==> config.mk <==
export PLATFORM = asap7
export DESIGN_NAME = muldiv_ctrl
export DESIGN_NICKNAME = d
export VERILOG_FILES = /design/src/rtl/muldiv_ctrl.sv
export SDC_FILE = /design/constraint.sdc
export NUM_CORES = 1
export LEC_CHECK = 0
export BUFFER_PORTS_ARGS = -buffer_cell BUFx2_ASAP7_75t_R
export CORE_MARGIN = 2
export CORE_UTILIZATION = 40
export CORNER = WC
export CTS_CLUSTER_DIAMETER = 8
export DETAILED_ROUTE_END_ITERATION = 8
export SLEW_MARGIN = 10
export SYNTH_ARGS = -nofsm -noshare
export SYNTH_HDL_FRONTEND = slang
export SYNTH_SLANG_ARGS = --single-unit
export TNS_END_PERCENT = 50
==> constraint.sdc <==
# times in ps, capacitances in fF
create_clock -name clk -period 1560 [get_ports clk]
set_clock_uncertainty 10 [all_clocks]
set_input_delay 234 -clock clk [delete_from_list [all_inputs] [get_ports clk]]
set_output_delay 234 -clock clk [all_outputs]
set_load 0.5 [all_outputs]
==> src/rtl/muldiv_ctrl.sv <==
// Iterative radix-2 multiply / restoring divide unit writing the HI/LO pair; MULDIV_EARLY_EXIT_EN enables multiply early exit.
// Latency: done in cycle start+WIDTH+1 (start+1 on divide-by-zero); early exit shortens multiplies to msb(|b|)+2.
// Backpressure: busy high in CALC/DONE; start, hi_we and lo_we are ignored while busy, so the issuer must hold them.
module muldiv_ctrl #(
    parameter int WIDTH = 32,
    parameter int CNT_W = 6
) (
    input  logic             clk,
    input  logic             rst,
    input  logic             start,
    input  logic [1:0]       op,
    input  logic [WIDTH-1:0] a,
    input  logic [WIDTH-1:0] b,
    input  logic             cancel,
    input  logic             hi_we,
    input  logic             lo_we,
    input  logic [WIDTH-1:0] wdata,
    output logic             busy,
    output logic             done,
    output logic             div_zero,
    output logic [WIDTH-1:0] hi,
    output logic [WIDTH-1:0] lo
);

    typedef enum logic [1:0] {
        IDLE = 2'd0,
        CALC = 2'd1,
        DONE = 2'd2
    } state_t;

    state_t state, state_nxt;

    logic [CNT_W-1:0]   cnt;
    logic               is_div;
    logic               neg_res;
    logic               neg_rem;
    logic               dz;
    logic [2*WIDTH-1:0] acc;
    logic [2*WIDTH-1:0] mcd;
    logic [WIDTH-1:0]   mlr;
    logic [WIDTH-1:0]   quo;
    logic [WIDTH-1:0]   rem;
    logic [WIDTH-1:0]   dvs;
    logic [WIDTH-1:0]   hi_q;
    logic [WIDTH-1:0]   lo_q;

    // Operand preparation: signed ops work on magnitudes, unsigned on raw values.
    logic             a_neg, b_neg, div_by_zero, accept;
    logic [WIDTH-1:0] a_mag, b_mag;

    assign a_neg       = ~op[0] & a[WIDTH-1];
    assign b_neg       = ~op[0] & b[WIDTH-1];
    assign a_mag       = a_neg ? (~a + 1'b1) : a;
    assign b_mag       = b_neg ? (~b + 1'b1) : b;
    assign div_by_zero = op[1] & (b == '0);
    assign accept      = (state == IDLE) & start & ~cancel;

    // One shift-add multiply step.
    logic [2*WIDTH-1:0] acc_step, mcd_step;
    logic [WIDTH-1:0]   mlr_step;

    assign acc_step = mlr[0] ? (acc + mcd) : acc;
    assign mcd_step = mcd << 1;
    assign mlr_step = mlr >> 1;

    // One restoring divide step; the partial remainder is always below the divisor,
    // so the subtraction is exact in WIDTH bits whenever the trial fits.
    logic             fits;
    logic [WIDTH-1:0] rem_sh, rem_step, quo_step;

    assign fits     = {rem, quo[WIDTH-1]} >= {1'b0, dvs};
    assign rem_sh   = {rem[WIDTH-2:0], quo[WIDTH-1]};
    assign rem_step = rem_sh - (fits ? dvs : '0);
    assign quo_step = {quo[WIDTH-2:0], fits};

    logic last_step;
`ifdef MULDIV_EARLY_EXIT_EN
    // Once no multiplier bits remain the accumulator already holds the full product.
    assign last_step = (cnt == CNT_W'(1)) | (~is_div & (mlr_step == '0));
`else
    assign last_step = (cnt == CNT_W'(1));
`endif

    // Final sign correction.
    logic [2*WIDTH-1:0] prod;
    logic [WIDTH-1:0]   quo_fix, rem_fix, res_hi, res_lo;

    assign prod    = neg_res ? (~acc + 1'b1) : acc;
    assign quo_fix = neg_res ? (~quo + 1'b1) : quo;
    assign rem_fix = neg_rem ? (~rem + 1'b1) : rem;
    assign res_hi  = is_div ? rem_fix : prod[2*WIDTH-1:WIDTH];
    assign res_lo  = is_div ? quo_fix : prod[WIDTH-1:0];

    always_ff @(posedge clk) begin
        if (rst) begin
            state <= IDLE;
        end else begin
            state <= state_nxt;
        end
    end

    always_comb begin
        state_nxt = state;
        busy      = 1'b0;
        done      = 1'b0;
        div_zero  = 1'b0;
        case (state)
            IDLE: begin
                if (accept) begin
                    state_nxt = div_by_zero ? DONE : CALC;
                end
            end
            CALC: begin
                busy = 1'b1;
                if (cancel) begin
                    state_nxt = IDLE;
                end else if (last_step) begin
                    state_nxt = DONE;
                end
            end
            DONE: begin
                busy      = 1'b1;
                state_nxt = IDLE;
                done      = ~cancel;
                div_zero  = ~cancel & dz;
            end
            default: begin
                state_nxt = IDLE;
            end
        endcase
    end

    // The result is shown on hi/lo during DONE and committed as DONE retires.
    assign hi = done ? res_hi : hi_q;
    assign lo = done ? res_lo : lo_q;

    always_ff @(posedge clk) begin
        if (rst) begin
            cnt     <= '0;
            is_div  <= 1'b0;
            neg_res <= 1'b0;
            neg_rem <= 1'b0;
            dz      <= 1'b0;
            acc     <= '0;
            mcd     <= '0;
            mlr     <= '0;
            quo     <= '0;
            rem     <= '0;
            dvs     <= '0;
            hi_q    <= '0;
            lo_q    <= '0;
        end else begin
            if (accept) begin
                cnt     <= CNT_W'(WIDTH);
                is_div  <= op[1];
                dz      <= div_by_zero;
                acc     <= '0;
                mcd     <= {{WIDTH{1'b0}}, a_mag};
                mlr     <= b_mag;
                dvs     <= b_mag;
                if (div_by_zero) begin
                    neg_res <= 1'b0;
                    neg_rem <= 1'b0;
                    quo     <= '1;
                    rem     <= a;
                end else begin
                    neg_res <= a_neg ^ b_neg;
                    neg_rem <= a_neg;
                    quo     <= a_mag;
                    rem     <= '0;
                end
            end else if (state == CALC) begin
                cnt <= cnt - 1'b1;
                if (is_div) begin
                    rem <= rem_step;
                    quo <= quo_step;
                end else begin
                    acc <= acc_step;
                    mcd <= mcd_step;
                    mlr <= mlr_step;
                end
            end

            if (state == IDLE) begin
                if (hi_we) begin
                    hi_q <= wdata;
                end
                if (lo_we) begin
                    lo_q <= wdata;
                end
            end else if (done) begin
                hi_q <= res_hi;
                lo_q <= res_lo;
            end
        end
    end

endmodule

# After elaboration in Yosys (flattened, before gate mapping)

Cells that the tools add are included.

Input bits: 104
Output and inout bits: 67
Register bits after elaboration: 332

Bitwise logic cells: 15
$add $sub $neg: 8
$lt $le $gt $ge: 1
Equality and inequality tests: 8
Reductions and logical operators: 11
Muxes and demuxes: 40

Operators with widths:

| operator                                            | count |
|---|---|
| two-way mux 32 bit                                  | 27 |
| adder 32 x 1 -> 32 bit, second input constant       | 4 |
| inverter 32 bit                                     | 4 |
| adder 64 x 1 -> 64 bit, second input constant       | 1 |
| adder 64 bit                                        | 1 |
| two-way mux 64 bit                                  | 1 |
| inverter 64 bit                                     | 1 |
| greater-or-equal comparator 33 x 32 -> 1 bit        | 1 |
| logical NOT 32 bit                                  | 1 |
| subtractor 32 bit                                   | 1 |
| two-way mux 6 bit                                   | 2 |
| two-way mux 2 bit                                   | 4 |
| AND reduction 2 bit                                 | 4 |
| bitwise AND 1 bit                                   | 6 |
| equality test 6 x 1 -> 1 bit, second input constant | 1 |
| != test 2 bit, second input constant                | 3 |
| subtractor 6 x 1 -> 6 bit, second input constant    | 1 |
| two-way mux 1 bit                                   | 5 |
| case mux 2 bit (2 select lines)                     | 1 |
| nonzero test 2 bit                                  | 2 |
| OR reduction 2 bit                                  | 2 |
| != test 3 bit, second input constant                | 1 |
| inverter 1 bit                                      | 3 |
| AND reduction 3 bit                                 | 1 |
| 5 further kinds                                     | 5 |

# Depth between registers and ports, before layout

Gate-level depths: netlist of run 1.

Word-level depth: 6
Mapped depth: 24
Gate-level depth less buffers: 20

# Worst setup path after synthesis of run 1

No wires, ideal clock.

Path type: register -> register
From: register rem[25]
To: register rem[30]
Slack: 330.8 ps
Data required time: 1522.4 ps
Clock period less this slack: 1229.2 ps
Buffers on the path: 4
Arrival: 1191.7 ps
Library setup time: 27.6 ps
Stages on the path, launching flop included: 24
Cell sequence: DFFHQNx1 > INVx1 > OA211x2 > OA21x2 > OA211x2 > AOI211x1 > AND2x2 > BUFx3 > BUFx2 > BUFx2 > AO21x1 > FAx1 > OR2x2 > AO32x1 > OR4x1 > AO21x1 > AO32x1 > AOI21x1 > AOI211x1 > OR3x1 > OA211x2 > XOR2x2 > OA211x2 > BUFx2

Word-level cells in the longest chain between the ends: 6

Ends and longest elaborated chain:

| element                                      | line | source |
|---|---|---|
| from (decl)                                  | 42   | `logic [WIDTH-1:0] rem;` |
| from (signal assigned)                       | 175  | `rem <= rem_step;` |
| greater-or-equal comparator 33 x 32 -> 1 bit | 71   | `assign fits = {rem, quo[WIDTH-1]} >= {1'b0, dvs};` |
| two-way mux 32 bit                           | 73   | `assign rem_step = rem_sh - (fits ? dvs : '0);` |
| subtractor 32 bit *                          | 73   |  |
| two-way mux 32 bit *                         | 174  | `if (is_div) begin` |
| two-way mux 32 bit *                         | 172  | `end else if (state == CALC) begin` |
| two-way mux 32 bit *                         | 153  | `if (accept) begin` |

Mark *: on every way between the ends. The rest lies on a longest branch, timed or not. The select of a mux whose other input is x is not followed.
A chain may end at the register's enable or synchronous reset.

# Worst setup path in the final report of run 1

From: register quo[0]
To: output lo[28]

Word-level cells in the longest chain between the ends: 5

Ends and longest elaborated chain:

| element                | line | source |
|---|---|---|
| from (decl)            | 41   | `logic [WIDTH-1:0] quo;` |
| from (signal assigned) | 169  | `quo <= a_mag;` |
| from (signal assigned) | 176  | `quo <= quo_step;` |
| inverter 32 bit        | 89   | `assign quo_fix = neg_res ? (~quo + 1'b1) : quo;` |
| adder 32 x 1 -> 32 bit | 89   |  |
| two-way mux 32 bit     | 89   |  |
| two-way mux 32 bit     | 92   | `assign res_lo = is_div ? quo_fix : prod[WIDTH-1:0];` |
| two-way mux 32 bit     | --   |  |
| to (decl)              | 22   | `output logic [WIDTH-1:0] lo` |

Every way passes these cells.

==> flow_summary.json, run 1 <==
{
  "status": "finished clean",
  "yosysWarnings": 1,
  "ctsHoldBuffers": 0,
  "clock_path_buffers": 3,
  "grt_pass1_vias": 28800,
  "numCtsBuffers": 30,
  "seq_area_frac_synth_pct": 21.7,
  "final_cells": 3870,
  "critPathLaunchType": "register",
  "fin_tns_setup_ps": 0,
  "drt_iter0_markers": 923,
  "grt_start_max_net_pins": 72,
  "worst_path_most_repeated_cell": "AND3x1",
  "drive_gt1_share_pct": 44.6,
  "netlist_area_um2": 447,
  "path_class": "register to output port",
  "synth-seq-cells": 332,
  "setup_viol": 0,
  "grtUsageTotal_pct": 10.6,
  "r2r_end": "rem[30]$_SDFFE_PP0P_",
  "ant_nets": 0,
  "final_nets": 3644,
  "finalHoldViolCount": 0,
  "worst_hold_startpoint": "mlr[2]$_SDFFE_PP0P_",
  "setup_ws_ps": 197,
  "ir_drop_uv": 1080,
  "required_ps": 1316,
  "vias": 34700,
  "htreeDepth": 1,
  "max_slew_margin_pct": 14.5,
  "synthesis.nets": 3845,
  "io_buffers": 170,
  "utilization_pct": 41.1,
  "gp_congestion": 0.628,
  "routedWlPerCell_um": 3.39,
  "cts_resized": 0,
  "firstDrtPassIters": 6,
  "core_area_um2": 1110,
  "min_to": "mlr[1]$_SDFFE_PP0P_",
  "crit_family": "simple AND/OR/NAND/NOR gates",
  "critPathCaptureType": "output port",
  "cts_tree": "built",
  "fin_crit_ps": 1363,
  "critical_path.slowest_cell": "DFFHQNx1",
  "viasPerCell": 8.96,
  "start_util_pct": 40.3,
  "dieWidth_um": 37.4,
  "ff2ff_path_depth": 21,
  "route.m4.wl_um": 1500,
  "m2Wirelength_um": 5180,
  "power_density_nw_per_um2": 1500,
  "post_dp_cell_area_um2": 440,
  "ctsRootBufferMaster": "BUFx8",
  "m3_length_um": 6030,
  "drv_cap": 0,
  "num_antenna_cells": 0,
  "max_freq_ghz": 0.734,
  "crit_chain": "AND5x1, AND3x1, AND2x2, AND4x1, AND3x1, AND5x1, AND4x1, AND3x1, AND3x1, AO21x1, XNOR2x2, OA211x2, AOI21x1, BUFx2",
  "nFillCells": 5518,
  "synthDistinctLibCells": 41,
  "hp-class": "register to register",
  "route.detailed.drc": 0,
  "cts_sinks": 332,
  "grt_remaining_overflow": 0,
  "syn_inst": 3739,
  "clk_pin_slew_ps": 24,
  "routed_wl_um": 13100,
  "slew_viol_final": 0,
  "avgSynthCellArea_um2": 0.120,
  "postCtsSetupBuffers": 0,
  "fin_crit_sh_pct": 87.4,
  "die_area_um2": 1400,
  "rows": 123,
  "regToRegStartpoint": "rem[24]$_SDFFE_PP0P_",
  "p_leak_nw": 6170,
  "synth_flop_cell": "DFFHQNx1",
  "tightest_slew_ps": 274,
  "die_height_um": 37.4,
  "critPathBufInv": 1,
  "cp_max_fo": 9,
  "place_ws_ps": 273,
  "slowest_delay_ps": 128,
  "regToRegSetupSlack_ps": 254,
  "ioPinCount": 171,
  "clock_latency_ps": 158,
  "startpoint": "quo[0]$_SDFFE_PP0P_",
  "path_depth": 14,
  "dp_cells": 3814,
  "hpwlAfterDp_um": 10100,
  "async_flop_share_pct": 0,
  "min_delay_path_depth": 2,
  "cp.arrival_ps": 1119,
  "final_area_um2": 455,
  "area_growth_pct": 1.84,
  "grt_pass1_wl_um": 18500,
  "rsz0062_at_grt": "no"
}
## report_power, final
group          switching (mW)  internal (mW)  total, mW
Clock                  0.0958          0.127      0.223
Combinational           0.110          0.110      0.226
Sequential             0.0190          0.216      0.236
## through the flow
step | hold WS (ps) | power (mW)
3_5_place_dp | 87.8 | 0.464
3_3_place_gp | 87.1 | 0.464
2_1_floorplan | 79.8 | 0.432
6_report | 72.9 | 0.685
4_1_cts | 72.9 | 0.683
5_1_grt | 75.5 | 0.702
## routing by layer
metal,GRT usage [%],share of wire (%),vias to the layer above
M1,-,-,12700
M2,25.8,40,19600
M3,20.7,46,2182
M4,3.50,11,239
M5,1.84,3.0,4
M6,0,0.0076,2
M7,0.0593,0.061,-
## cell families after synthesis
group | synth area share (%)
compound gates | 30.8
xor+xnor | 13.5
fa+ha+maj | 2.79
buf+inv | 9.35
flops | 21.7
simple gates | 21.9
## worst register-to-register path: stages (launching register included)
cell      delay [ps]
DFFHQNx1         142
INVx1             57
OA211x2           70
OA21x2            39
OA211x2           62
AOI211x1          28
BUFx2             59
AND2x2            46
BUFx5             76
AO21x1            65
FAx1              52
OR2x2             51
AO32x1            55
OR4x1             61
AO21x1            38
AO32x1            64
AOI21x1           38
AOI211x1          65
OR3x1             60
OA211x2           59
XOR2x2            50
OA211x2           36
## placed cells by master, fill, tap and decap left out, types with 30 or more instances in the layout
cell / synthesis / routed
DFFHQNx1: 332 / 329
AO21x1: 249 / 249
OA211x2: 244 / 244
XNOR2x2: 242 / 242
NAND2x1: 240 / 240
OA21x2: 234 / 234
INVx1: 214 / 211
BUFx2: 439 / 193
AND2x2: 187 / 187
AND3x1: 177 / 177
AOI21x1: 155 / 155
XOR2x2: 134 / 134
OR3x1: 128 / 128
OR2x2: 117 / 117
NOR2x1: 103 / 103
MAJx2: 92 / 92
OAI21x1: 64 / 64
AO221x1: 59 / 59
AND4x1: 56 / 56
AOI211x1: 37 / 37
OA22x2: 36 / 36
AO22x1: 32 / 32
OR4x1: 30 / 30
## registers in the layout, indices dropped and copies added, names as in the netlist
| signal | count |
|---|---|
| mcd | 64 |
| is_div | 1 |
| neg_res | 1 |
| acc | 64 |
| lo_q | 32 |
| cnt | 6 |
| dvs | 32 |
| dz | 1 |
| hi_q | 32 |
| neg_rem | 1 |
| mlr | 32 |
| quo | 32 |
| state | 2 |
| rem | 32 |
## worst max path at each step
stage	to	slack (ps)
CTS	hi[31]	194
global route	hi[31]	159
detailed placement	rem[30]$_SDFFE_PP0P_	273
global placement	rem[30]$_SDFFE_PP0P_	281
finish	lo[28]	197
floorplan	rem[30]$_SDFFE_PP0P_	331
## final cells by class
cell class | count | area [µm²] | share of cell area, %
repair buffers | 211 | 16.2 | 3.56
clock inverters | 16 | 4.18 | 0.919
well taps | 308 | 8.98 | 1.97
multi-input cells | 2749 | 308 | 67.7
inverters | 214 | 9.46 | 2.08
clock buffers | 40 | 11.1 | 2.43
flip-flops and latches | 332 | 96.9 | 21.3
## synthesized netlist by cell type, drive strengths merged, types with 4 or more instances
cell type	instances	area share [%]
AO211	7	0.37
AND2	187	3.7
DFFHQN	332	22
NAND2	240	4.7
BUF	444	7.3
AND3	177	3.5
OAI21	64	1.7
AND5	12	0.31
AND4	56	1.3
OA31	5	0.24
NOR3	4	0.14
AO22	32	0.94
AOI22	10	0.33
OA211	244	6.4
OR3	128	2.5
AO221	59	1.9
AO32	24	0.63
AOI21	155	4.0
OR2	117	2.3
NAND3	10	0.36
AOI211	37	1.4
OR5	19	0.50
AO33	6	0.20
OR4	30	0.68
NOR2	103	2.0
MAJ	92	2.7
AO222	7	0.27
OA22	36	1.2
AOI221	4	0.18
INV	214	2.1
OA21	234	5.3
XNOR2	243	8.7
OAI22	19	0.62
XOR2	134	4.8
AO21	249	4.9
No activity file was read; power rests on OpenSTA's default activity.
==> inputs of run 2 (changes only) <==
--- a/config.mk
+++ b/config.mk
@@ -11,6 +11,7 @@
 export CORNER = WC
 export CTS_CLUSTER_DIAMETER = 8
 export DETAILED_ROUTE_END_ITERATION = 8
+export REMOVE_ABC_BUFFERS = 1
 export SLEW_MARGIN = 10
 export SYNTH_ARGS = -nofsm -noshare
 export SYNTH_HDL_FRONTEND = slang
==> run 2 against run 1 <==
  * Critical path depth is 6 higher
  * Sequential power about the same
  * Worst setup slack better by 21 ps
  * First-iteration DRC count fell by 1.4%
  * Final cell count rose by 0.31%
  * Utilization grew 0.27 points
  * Routed wire length is 5.6% lower
  * Combinational power is essentially flat
  * Highest routed layer is now M6
==> flow_summary.json, run 2 (same netlist as run 1, synthesis figures left out) <==
{
  "p_leak_nw": 6220,
  "hp-class": "register to register",
  "slew_viol_final": 0,
  "rsz0062_at_grt": "no",
  "gp_congestion": 0.612,
  "fin_crit_ps": 1342,
  "crit_family": "compound AO/OA/AOI/OAI gates",
  "ant_nets": 0,
  "ctsHoldBuffers": 0,
  "htreeDepth": 2,
  "largestRegisters": "acc (64), mcd (64)",
  "viasPerCell": 8.81,
  "firstDrtPassIters": 4,
  "critPathCaptureType": "register",
  "route.detailed.drc": 0,
  "numCtsBuffers": 36,
  "start_util_pct": 40.3,
  "max_freq_ghz": 0.745,
  "critPathBufInv": 1,
  "area_growth_pct": 2.50,
  "max_slew_margin_pct": 13.4,
  "grt_remaining_overflow": 0,
  "nFillCells": 5514,
  "cts_resized": 0,
  "die_area_um2": 1400,
  "drv_cap": 0,
  "m3_usage_pct": 19.0,
  "hpwlAfterDp_um": 9250,
  "critPathLaunchType": "register",
  "utilization_pct": 41.3,
  "drive_gt1_share_pct": 44.7,
  "cts_sinks": 332,
  "crit_chain": "INVx1, OA211x2, AO21x1, OA211x2, OAI21x1, AND2x2, AND2x2, OR3x1, FAx1, OR2x2, AO32x1, OR4x1, AO21x1, AO32x1, AOI21x1, AOI211x1, OR3x1, OA211x2, XOR2x2, OA211x2",
  "fin_crit_sh_pct": 86.0,
  "tightest_slew_ps": 277,
  "path_class": "register to register",
  "cts_tree": "built",
  "setup_viol": 0,
  "grt_start_max_net_pins": 72,
  "power_density_nw_per_um2": 1550,
  "clk_pin_slew_ps": 21,
  "rows": 123,
  "worst_path_most_repeated_cell": "OA211x2",
  "core_area_um2": 1110,
  "mostFrequentLayoutCell": "DFFHQNx1",
  "io_buffers": 170,
  "finalHoldViolCount": 0,
  "setup_ws_ps": 218,
  "clock_path_buffers": 3,
  "grtUsageTotal_pct": 10.1,
  "fin_tns_setup_ps": 0,
  "routedWlPerCell_um": 3.19,
  "ioPinCount": 171,
  "required_ps": 1659,
  "cp_max_fo": 23,
  "grt_use_m4_pct": 3.19,
  "grt_pass1_vias": 28800,
  "die_height_um": 37.4,
  "ir_drop_uv": 653,
  "place_ws_ps": 253,
  "postCtsSetupBuffers": 0,
  "clock_latency_ps": 142,
  "dieWidth_um": 37.4,
  "power_uw": 712,
  "ctsRootBufferMaster": "BUFx8",
  "num_antenna_cells": 0,
  "slowest_delay_ps": 138,
  "critical_path.slowest_cell": "DFFHQNx1",
  "status": "finished clean",
  "cp.arrival_ps": 1441,
  "drt_iter0_markers": 910,
  "final_nets": 3652,
  "vias": 34200,
  "routed_wl_um": 12400,
  "busiest_layer": "M2",
  "grt_pass1_wl_um": 17800,
  "layout_common_cells": "DFFHQNx1 (329), AO21x1 (249), OA211x2 (244)",
  "grtUsagem2_pct": 25.4
}
## run 2: power breakdown
group	leakage, nW	internal, mW	switching, mW
registers	886	0.217	0.0182
logic	5000	0.110	0.108
clock network	333	0.151	0.102
## run 2: metal layers
layer  wire length (µm)  share of wire [%]
M3                 5590                 45
M2                 5160                 42
M4                 1310                 11
M7                    0                  0
M6                   16               0.13
M5                  300                2.4
## run 2: final timing paths
kind / slack, ps / depth (start not counted) / from / to
max reg2reg: 218 / 20 / rem[10]$_SDFFE_PP0P_ / rem[30]$_SDFFE_PP0P_
min reg2reg: 86 / 1 / dvs[3]$_SDFFE_PP0P_ / dvs[3]$_SDFFE_PP0P_
max: 218 / 20 / rem[10]$_SDFFE_PP0P_ / rem[30]$_SDFFE_PP0P_
min: 86 / 1 / dvs[3]$_SDFFE_PP0P_ / dvs[3]$_SDFFE_PP0P_
## run 2: area by class of cell
cell class	count	area [µm²]	share of cell area [%]
repair buffers	213	16.1	3.51
clock buffers	50	13.6	2.97
flip-flops and latches	332	96.9	21.1
clock inverters	16	4.75	1.04
multi-input cells	2749	308	67.3
inverters	214	9.46	2.07
well taps	308	8.98	1.96
## run 2: worst reg2reg max path: stages (launching register included)
cell and delay (ps):
DFFHQNx1 138, INVx1 64, OA211x2 73, AO21x1 41, OA211x2 59, OAI21x1 31
AND2x2 91, AND2x2 108, OR3x1 55, FAx1 46, OR2x2 51, AO32x1 56
OR4x1 61, AO21x1 38, AO32x1 65, AOI21x1 37, AOI211x1 78, OR3x1 66
OA211x2 58, XOR2x2 49, OA211x2 36
## run 2: per-stage QoR
stage / std cells / hold slack, ps / instance area (µm²)
2_1_floorplan: 3295 / 79.3 / 415
3_3_place_gp: 3816 / 82.9 / 440
3_5_place_dp: 3816 / 85.3 / 440
4_1_cts: 3882 / 85.7 / 458
5_1_grt: 3882 / 88.7 / 458
6_report: 3882 / 85.5 / 458
==> inputs of run 3 (changes only) <==
--- a/config.mk
+++ b/config.mk
@@ -5,6 +5,7 @@
 export SDC_FILE = /design/constraint.sdc
 export NUM_CORES = 1
 export LEC_CHECK = 0
+export ABC_CLOCK_PERIOD_IN_PS = 1560
 export BUFFER_PORTS_ARGS = -buffer_cell BUFx2_ASAP7_75t_R
 export CORE_MARGIN = 2
 export CORE_UTILIZATION = 40
==> constraint.sdc (replaced) <==
# times in ps, capacitances in fF
create_clock -name clk -period 1560 [get_ports clk]
set_clock_uncertainty 10 [all_clocks]
set_input_delay 468 -clock clk [delete_from_list [all_inputs] [get_ports clk]]
set_output_delay 468 -clock clk [all_outputs]
set_load 0.5 [all_outputs]
==> run 3 against run 2 <==
  * Routed wire length shrank 4.2%
  * Register-to-register slack improved by 75 ps
  * Sequential cell count unchanged
  * Final area shrank 0.18%
  * Critical path depth decreased by 6
  * Global-route usage down 0.42 points
==> flow_summary.json, run 3 (same netlist as run 1, synthesis figures left out) <==
{
  "status": "finished clean",
  "clock_latency_ps": 139,
  "dr.max_layer_used": "M5",
  "ant_nets": 0,
  "switchingPower_uw": 220,
  "routedWlPerCell_um": 3.06,
  "rsz0062_at_grt": "no",
  "cp_max_fo": 8,
  "combPwrFrac_pct": 31.3,
  "start_util_pct": 40.3,
  "numCtsBuffers": 34,
  "tightest_slew_ps": 282,
  "area_growth_pct": 2.31,
  "io_buffers": 170,
  "grt_remaining_overflow": 0,
  "cts_sinks": 332,
  "dieWidth_um": 37.4,
  "crit_chain": "AND3x1, AND3x1, AND3x1, AND3x1, AND4x1, AND3x1, AND4x1, AND4x1, AND4x1, OR2x2, XNOR2x2, OA211x2, AOI21x1, BUFx2",
  "seq_power_share_pct": 33.9,
  "ctsHoldBuffers": 0,
  "drive_gt1_share_pct": 44.8,
  "gp_congestion": 0.596,
  "min_delay_path_depth": 1,
  "fin_crit_ps": 1521,
  "p_leak_nw": 6230,
  "whs_ps": 85.5,
  "required_ps": 1082,
  "drt_iter0_markers": 807,
  "slew_viol_final": 0,
  "path_class": "register to output port",
  "drv_cap": 0,
  "critical_path.slowest_cell": "DFFHQNx2",
  "grt_pass1_wl_um": 17200,
  "clk_pin_slew_ps": 21,
  "fin_tns_setup_ps": 0,
  "internal-power_uw": 472,
  "final_nets": 3652,
  "htreeDepth": 2,
  "cts_tree": "built",
  "vias": 33700,
  "ioPinCount": 171,
  "utilization_pct": 41.3,
  "route.m4.wl_um": 1020,
  "max_freq_ghz": 0.658,
  "final_cells": 3878,
  "core_area_um2": 1110,
  "post_dp_cell_area_um2": 440,
  "grt_start_max_net_pins": 92,
  "firstDrtPassIters": 5,
  "route.detailed.drc": 0,
  "place_ws_ps": 98.6,
  "largestRegisters": "acc (64), mcd (64)",
  "worst_path_most_repeated_cell": "AND3x1",
  "cp.arrival_ps": 1043,
  "max_slew_margin_pct": 11.9,
  "hpwlAfterDp_um": 9100,
  "swShare_pct": 31.5,
  "mostFrequentLayoutCell": "DFFHQNx1",
  "ir_drop_uv": 802,
  "layout_common_cells": "DFFHQNx1 (325), AO21x1 (249), OA211x2 (244)",
  "m3_length_um": 5480,
  "slowest_delay_ps": 112,
  "grt_pass1_vias": 28900,
  "rows": 123,
  "power_density_nw_per_um2": 1530,
  "power_uw": 698,
  "dp_cells": 3816,
  "setup_viol": 0,
  "fin_crit_sh_pct": 97.5,
  "critPathLaunchType": "register",
  "die_height_um": 37.4,
  "viasPerCell": 8.69,
  "hp-class": "register to register",
  "p_clk_share_pct": 34.8,
  "final_area_um2": 457,
  "m2Wirelength_um": 5070,
  "num_antenna_cells": 0,
  "finalHoldViolCount": 0,
  "ff2ff_path_depth": 20,
  "clock_path_buffers": 3,
  "ctsRootBufferMaster": "BUFx8",
  "grtUsageTotal_pct": 9.71,
  "routed_wl_um": 11900,
  "die_area_um2": 1400,
  "setup_ws_ps": 39.2,
  "critPathCaptureType": "output port"
}
run 3: area by class of cell:
type	instances	area, µm²
clock inverter	16	3.85
inverter	214	9.46
multi-input combinational	2749	308
timing repair buffer	215	16.8
fill	5722	651
sequential	332	96.9
clock buffer	44	12.9
tap	308	8.98
run 3: power by group through the flow:
| stage | Combinational (mW) | Sequential [mW] | Clock (mW) |
|---|---|---|---|
| finish | 0.218 | 0.237 | 0.243 |
| global route | 0.228 | 0.238 | 0.253 |
| CTS | 0.217 | 0.237 | 0.245 |
| detailed placement | 0.217 | 0.242 | 0 |
| global placement | 0.216 | 0.242 | 0 |
| floorplan | 0.178 | 0.239 | 0 |
run 3: repair_timing:
| action | 4_1_cts | 5_1_grt |
|---|---|---|
| resized for setup | 0 | 4 |
| setup buffers | 0 | 0 |
| endpoints found under the setup margin | 0 | 4 |
run 3: worst paths after layout:
check,from,endpoint,slack [ps]
hold / removal,dvs[3]$_SDFFE_PP0P_,dvs[3]$_SDFFE_PP0P_,86
setup reg to reg,rem[10]$_SDFFE_PP0P_,rem[30]$_SDFFE_PP0P_,293
hold reg to reg,dvs[3]$_SDFFE_PP0P_,dvs[3]$_SDFFE_PP0P_,86
setup / recovery,acc[0]$_SDFFE_PP0P_,hi[29],39
run 3: routing by layer:
metal | vias up | track usage [%]
M7 | - | 0
M6 | 0 | 0
M5 | 0 | 1.83
M4 | 146 | 2.14
M3 | 1745 | 18.8
M2 | 19100 | 24.5
M1 | 12700 | -
run 3: critical path, delay by kind of cell (launching register included):
family / cells / cell delay [ps]
xor+xnor: 1 / 52
buf+inv: 1 / 37
compound gates: 2 / 84
flops: 1 / 112
simple gates: 10 / 618
